==> config.mk <==
export PLATFORM = ihp-sg13g2
export DESIGN_NAME = reset_seq
export DESIGN_NICKNAME = d
export VERILOG_FILES = /design/src/rtl/six502_pkg.sv /design/src/rtl/reset_seq.sv
export SDC_FILE = /design/constraint.sdc
export NUM_CORES = 1
export LEC_CHECK = 0
export ABC_AREA = 0
export BUFFER_PORTS_ARGS = -buffer_cell sg13g2_buf_2
export CORE_MARGIN = 17
export CORE_UTILIZATION = 57
export CTS_CLUSTER_DIAMETER = 50
export DETAILED_ROUTE_END_ITERATION = 16
export GPL_TIMING_DRIVEN = 1
export PLACE_DENSITY = 0.87
export SETUP_SLACK_MARGIN = 0.2
export SLEW_MARGIN = 20
export SYNTH_ARGS = -nofsm -noshare
export SYNTH_HDL_FRONTEND = slang
export SYNTH_SLANG_ARGS = --single-unit
==> constraint.sdc <==
create_clock -name clk -period 1.6 [get_ports clk]
set_clock_uncertainty 0.2 [all_clocks]
set_input_delay 0 -clock clk [delete_from_list [all_inputs] [get_ports clk]]
set_output_delay 0 -clock clk [all_outputs]
set_load 0.01 [all_outputs]
==> src/rtl/six502_pkg.sv <==
// Shared 6502-family constants: reset-sequencer state encoding, stack page and
// hardware vector addresses used by the CPU-side blocks.
package six502_pkg;

  localparam logic [3:0] RS_HOLD   = 4'd0;
  localparam logic [3:0] RS_DUMMY0 = 4'd1;
  localparam logic [3:0] RS_DUMMY1 = 4'd2;
  localparam logic [3:0] RS_STK0   = 4'd3;
  localparam logic [3:0] RS_STK1   = 4'd4;
  localparam logic [3:0] RS_STK2   = 4'd5;
  localparam logic [3:0] RS_VEC_LO = 4'd6;
  localparam logic [3:0] RS_VEC_HI = 4'd7;
  localparam logic [3:0] RS_RUN    = 4'd8;

  localparam logic [7:0]  STACK_PAGE   = 8'h01;
  localparam logic [15:0] NMI_VECTOR   = 16'hFFFA;
  localparam logic [15:0] RESET_VECTOR = 16'hFFFC;
  localparam logic [15:0] IRQ_VECTOR   = 16'hFFFE;

endpackage

==> src/rtl/reset_seq.sv <==
// 6502 reset bus sequence: two dummy PC reads, three dummy stack reads with SP
// decrement, then the two-byte reset-vector fetch before releasing the core.
module reset_seq
  import six502_pkg::*;
#(
  parameter logic [15:0] VECTOR_ADDR = RESET_VECTOR,
  parameter logic [7:0]  SP_INIT     = 8'h00
) (
  input  logic        clk,
  input  logic        reset,
  input  logic        clk_enable,
  output logic [15:0] mem_addr,
  output logic        mem_rd,
  input  logic [7:0]  mem_rdata,
  input  logic        mem_ready,
  output logic [15:0] pc,
  output logic [7:0]  sp,
  output logic        flag_i,
  output logic        cpu_run
);

  // 16-bit addition so a vector at 16'hFFFF wraps its high byte to 16'h0000
  localparam logic [15:0] VEC_HI_ADDR = VECTOR_ADDR + 16'd1;

  logic [3:0]  r_state;
  logic [15:0] r_memAddr;
  logic        r_memRd;
  logic [15:0] r_pc;
  logic [7:0]  r_sp;
  logic        r_flagI;
  logic        r_cpuRun;

  logic        w_transfer;
  logic [7:0]  w_spDec;

  assign w_transfer = clk_enable & mem_ready;
  assign w_spDec    = r_sp - 8'd1;

  // The address of each bus state is loaded on the edge that enters it, so
  // every output comes straight from a register.
  always_ff @(posedge clk or posedge reset) begin
    if (reset) begin
      r_state   <= RS_HOLD;
      r_memAddr <= 16'h0000;
      r_memRd   <= 1'b0;
      r_pc      <= 16'h0000;
      r_sp      <= SP_INIT;
      r_flagI   <= 1'b1;
      r_cpuRun  <= 1'b0;
    end else if (clk_enable) begin
      case (r_state)
        RS_HOLD: begin
          r_state   <= RS_DUMMY0;
          r_memAddr <= r_pc;
          r_memRd   <= 1'b1;
        end
        RS_DUMMY0: if (w_transfer) begin
          r_state   <= RS_DUMMY1;
          r_memAddr <= r_pc + 16'd1;
        end
        RS_DUMMY1: if (w_transfer) begin
          r_state   <= RS_STK0;
          r_memAddr <= {STACK_PAGE, r_sp};
        end
        RS_STK0, RS_STK1: if (w_transfer) begin
          r_state   <= (r_state == RS_STK0) ? RS_STK1 : RS_STK2;
          r_sp      <= w_spDec;
          r_memAddr <= {STACK_PAGE, w_spDec};
        end
        RS_STK2: if (w_transfer) begin
          r_state   <= RS_VEC_LO;
          r_sp      <= w_spDec;
          r_memAddr <= VECTOR_ADDR;
        end
        RS_VEC_LO: if (w_transfer) begin
          r_state    <= RS_VEC_HI;
          r_pc[7:0]  <= mem_rdata;
          r_memAddr  <= VEC_HI_ADDR;
        end
        RS_VEC_HI: if (w_transfer) begin
          r_state    <= RS_RUN;
          r_pc[15:8] <= mem_rdata;
          r_memAddr  <= {mem_rdata, r_pc[7:0]};
          r_memRd    <= 1'b0;
          r_cpuRun   <= 1'b1;
        end
        RS_RUN: begin
        end
        default: begin
          r_state <= RS_HOLD;
          r_memRd <= 1'b0;
        end
      endcase
    end
  end

  assign mem_addr = r_memAddr;
  assign mem_rd   = r_memRd;
  assign pc       = r_pc;
  assign sp       = r_sp;
  assign flag_i   = r_flagI;
  assign cpu_run  = r_cpuRun;

endmodule
# Word level (Yosys, flattened, before mapping)
# Cells that the tools add are included.
# Widths: inputs -> output; s select.
# word_totals
ff_bits	46
output_inout_bits	43
word_cells	54
input_bits	12
# op_classes
n_addsub	2
n_eq_ne	14
n_reduce_logical	11
n_mux	17
bitwise_logic	3
# ops
operator	count
$pmux 16 s7	1
$mux 16	6
$pmux 4 s8	1
$mux 4	6
$add 16x1->16 const B	1
$eq 4x3->1 const B	4
$reduce_and 8->1	2
$ne 2x2->1 const B	6
$reduce_and 3->1	4
$eq 4x2->1 const B	2
$sub 8x1->8 const B	1
$reduce_bool 7->1	1
$reduce_or 7->1	1
$eq 4x1->1 const B	1
$eq 4x4->1 const B	1
$logic_not 4->1	1
$pmux 1 s3	1
$reduce_or 3->1	1
$mux 1	2
$not 1->1	2
$reduce_or 2->1	1
$and 1x1->1	1

# Logic depth before layout (Yosys ltp)
# logic_depth
word_depth	4
mapped_depth	7
depth_no_buf	5

# Least setup slack after synthesis
# No wires, ideal clock.
# synth_path
kind	register -> register
from	reg r_pc[2] (netlist: pc[2])
to	reg r_memAddr[13] (netlist: mem_addr[13])
stages_incl_launch_ff	7
period_less_slack_ns	1.280
t_required_ns	1.270
slack_ns	0.320
n_path_buf	1
setup_time_ns	0.130
arrival_ns	0.950
cell_sequence	dfrbpq_1 > nand3_1 > buf_2 > nor4_1 > xor2_1 > nand2_1 > a22oi_1
# synth_between
elab_chain_cells	3
# synth_lines
element	line_no	rtl
start, declared	reset_seq.sv:28	logic [15:0] r_pc;
start signal, assigned	reset_seq.sv:77	r_pc[7:0] <= mem_rdata;
$add 16x1->16	reset_seq.sv:59	r_memAddr <= r_pc + 16'd1;
$mux 16	reset_seq.sv:57	RS_DUMMY0: if (w_transfer) begin
$pmux 16 s7	reset_seq.sv:51	case (r_state)
end signal, assigned	reset_seq.sv:54	r_memAddr <= r_pc;
end signal, assigned	reset_seq.sv:59	
end signal, assigned	reset_seq.sv:63	r_memAddr <= {STACK_PAGE, r_sp};
end, declared	reset_seq.sv:26	logic [15:0] r_memAddr;
# No other way between the ends. The select of a mux whose other input is x is not followed.
# A chain may end at the register's enable or synchronous reset.

# Worst setup path in the final report
# layout_path
from	reg r_pc[6] (netlist: pc[6])
to	reg r_memAddr[13] (netlist: mem_addr[13])
# The elaborated chain is that of the path after synthesis.

==> summary.txt <==
Power and ir drop
  • Pleak: 186 nW
  • PwrDens: 884 mW/mm^2
  • Max IR drop VDD: 0.00590 V

Yosys
  • Syn_nets: 333
  • FF+latch count, synth: 46
  • Commonest cells post-synth: 46 x dfrbpq_1, 30 x inv_1, 30 x nand2_1
  • Yosys warnings: 1
  • Sequential area share after synthesis: 44.5%
  • Post-Syn Area per Cell: 15.8 sq um
  • Syn Inst Count: 321
  • Leading cell type by number of instances after synthesis: dfrbpq_1
  • Area leader, netlist: dfrbpq_1
  • Synth Flop Type: dfrbpq_1
  • Area contributors post-synth: dfrbpq_1 45%, nand2_1 4.3%, a22oi_1 4.3%
  • Cell variety after synth: 36
  • Mapped cell area: 0.00506 sq mm
  • Top-area cell type share of the netlist area: 44.5%

Run status
  • Run status: finished clean

STA
  • Final hold vios: 0
  • Max-fanout violation count: 0
  • Rel. slew slack: 90.9%
  • Total negative slack: 0 ns
  • Achievable Freq: 715 MHz
  • Period minus WS final: 1.40 ns
  • RSZ-0062 raised after global routing: yes
  • Worst-Margin Slew: 0.228 ns
  • Final period util: 87.4%
  • Finish-stage setup viols: 0
  • Slew Limit Fails: 0

Job
  • MaxCap Viol Count: 0

Detailed routing
  • Number of routed nets with antenna violations: 0
  • Routed len/inst: 27.0 um
  • Drt via density: 6.54
  • Vias post-DR: 2838
  • Total Wirelength: 11700 um
  • 1st-pass router iterations: 4
  • Post-route DRC: 0
  • Initial drt markers: 307

GRT
  • Initial antenna violation count: 0
  • Largest net degree at the start of global routing: 9
  • Vias in the first global route: 2729
  • GRT Util Overall: 9.86%
  • First-pass GRT wire length: 18100 um
  • Grt total ovfl: 0

CTS
  • H-tree levels: 3
  • Num CTS Buffers: 9
  • Root Buffer: buf_4
  • Clock latency on the worst-skew pair: 0.24 ns
  • Clock sinks: 46
  • Clk slew on worst S/H paths: 0.05 ns
  • Longest Clk Path Bufs: 2
  • CTS tree: built

Cells and area
  • Design Area, Final: 0.00620 sq mm
  • Fin util: 73.0%
  • Fraction of layout cells with a size suffix above 1: 24.2%
  • Fin nets: 446
  • # diodes: 0
  • Layout fillers: 375
  • Area Overhead vs Synth: 22.4%

Worst setup path
  • Reg2reg end: mem_addr[13]
  • CP Max Fanout: 5
  • Crit. Startpoint: pc[6]
  • Reg2reg start: pc[6]
  • R2R setup slack: 0.20 ns
  • WP data arrival: 1.30 ns
  • Setup CP Type: flop to flop
  • CP Capture Type: flop
  • Critical path capture point: mem_addr[13]
  • Setup crit start kind: flop
  • Critical Path RT: 1.50 ns
  • Worst R2R Path Depth: 7

Floorplan
  • Initial Utilization: 59.6%
  • Die Area: 0.0164 sq mm
  • Core Box Area: 0.00849 sq mm
  • Die Height: 128 um
  • Die X: 128 um
  • Tap cells: 0
  • # IOs: 55
  • Num rows: 24

Min path
  • Min-Delay Path Class: flop to flop

Placed design
  • Final Wtd Congestion: 0.512
  • Detailed placement HPWL: 8510 um
  • PortBufs: 53
  • Placed Area: 0.00566 sq mm
==> registers in the layout, summed over array words and instances (netlist names) <==
name	flops
pc	16
mem_addr	16
mem_rd	1
r_state	4
sp	8
cpu_run	1
==> metrics by stage <==
step / hold WS, ns / instances / setup slack, ns / power (W)
2_1_floorplan: -0.128 / 321 / 0.320 / 0.00399
3_3_place_gp: -0.0167 / 394 / 0.169 / 0.00472
3_5_place_dp: -0.0180 / 394 / 0.129 / 0.00481
4_1_cts: 0.0897 / 420 / 0.204 / 0.00532
5_1_grt: 0.113 / 434 / 0.161 / 0.00579
6_report: 0.0848 / 434 / 0.201 / 0.00548
==> final cells by class <==
cell class / count / area (sq um) / share of cell area [%]
flip-flops and latches: 46 / 2270 / 36.6
clock inverters: 2 / 10.9 / 0.176
clock buffers: 9 / 131 / 2.11
repair buffers: 118 / 1140 / 18.5
tie cells: 1 / 7.26 / 0.117
inverters: 31 / 174 / 2.81
multi-input cells: 227 / 2460 / 39.7
==> worst min-delay path by stage <==
stage	startpoint	cells past startpoint	endpoint
floorplan	clk_enable	1	r_state[0]
global placement	mem_rdata[4]	3	pc[4]
detailed placement	mem_rdata[7]	3	pc[7]
CTS	mem_addr[0]	2	mem_addr[0]
global route	mem_rdata[7]	4	pc[15]
finish	mem_addr[0]	2	mem_addr[0]
==> power by group <==
| group | total [W] | switching, W | internal, W |
|---|---|---|---|
| Sequential | 0.00270 | 0.000392 | 0.00231 |
| Combinational | 0.00230 | 0.00126 | 0.00104 |
| Clock | 0.000476 | 0.000265 | 0.000211 |
| Total | 0.00548 | 0.00191 | 0.00356 |
==> kinds of logic (layout without fill, tap and decap cells) <==
kind of cell              after synthesis  after routing  synth area share, %
AOI/OAI and AO/OA                      83             83                 17.7
and+or+nand+nor                       111            111                 20.3
xor gates and xnor gates               23             23                 6.60
muxes                                  10             10                 3.58
DFF                                    46             46                 44.5
other                                   1              1                0.143
buffers and inverters                  47            160                 7.17
==> worst max-delay path: stages, from the launching register on <==
cell and delay [ns]:
dfrbpq_1 0.25, nand4_1 0.14, buf_4 0.12, buf_4 0.08, nor4_2 0.15, xor2_1 0.15, nand2_1 0.08, a22oi_1 0.09
==> layer usage <==
metal	track usage, %	wire length (um)
Metal4	0.377	869
Metal3	13.8	4920
Metal5	0	0
Metal2	26.8	5940
==> what timing repair did <==
item,4_1_cts,5_1_grt
gates cloned,0,0
setup buffers,4,14
hold endpoints to repair,42,0
setup endpoints to repair,15,31
resized for setup,6,15
hold buffers,11,0
pin swaps,2,8
==> cells in the final DEF, fill, tap and decap left out, types with 2 or more instances in the layout <==
master	netlist	final
dfrbpq_2	0	8
nand2b_1	9	9
buf_2	5	63
a221oi_1	13	13
nor4_1	3	2
nor2b_1	2	2
nand2b_2	2	2
mux2_1	10	10
a21oi_2	2	2
and2_1	4	4
nand4_1	5	5
nor3_1	10	10
dlygate4sd3_1	0	11
or2_1	5	4
nand3b_1	6	6
buf_4	2	17
dfrbpq_1	46	38
inv_1	30	32
nor4_2	2	3
nor3_2	2	2
nand2_1	30	29
a22oi_1	20	20
nor2_1	17	16
buf_1	6	35
o21ai_1	22	22
xor2_1	9	9
a21o_1	7	7
nand2_2	1	2
nand3_1	9	9
xnor2_1	14	14
a21oi_1	19	19
Power figures use the tool's default switching activity.
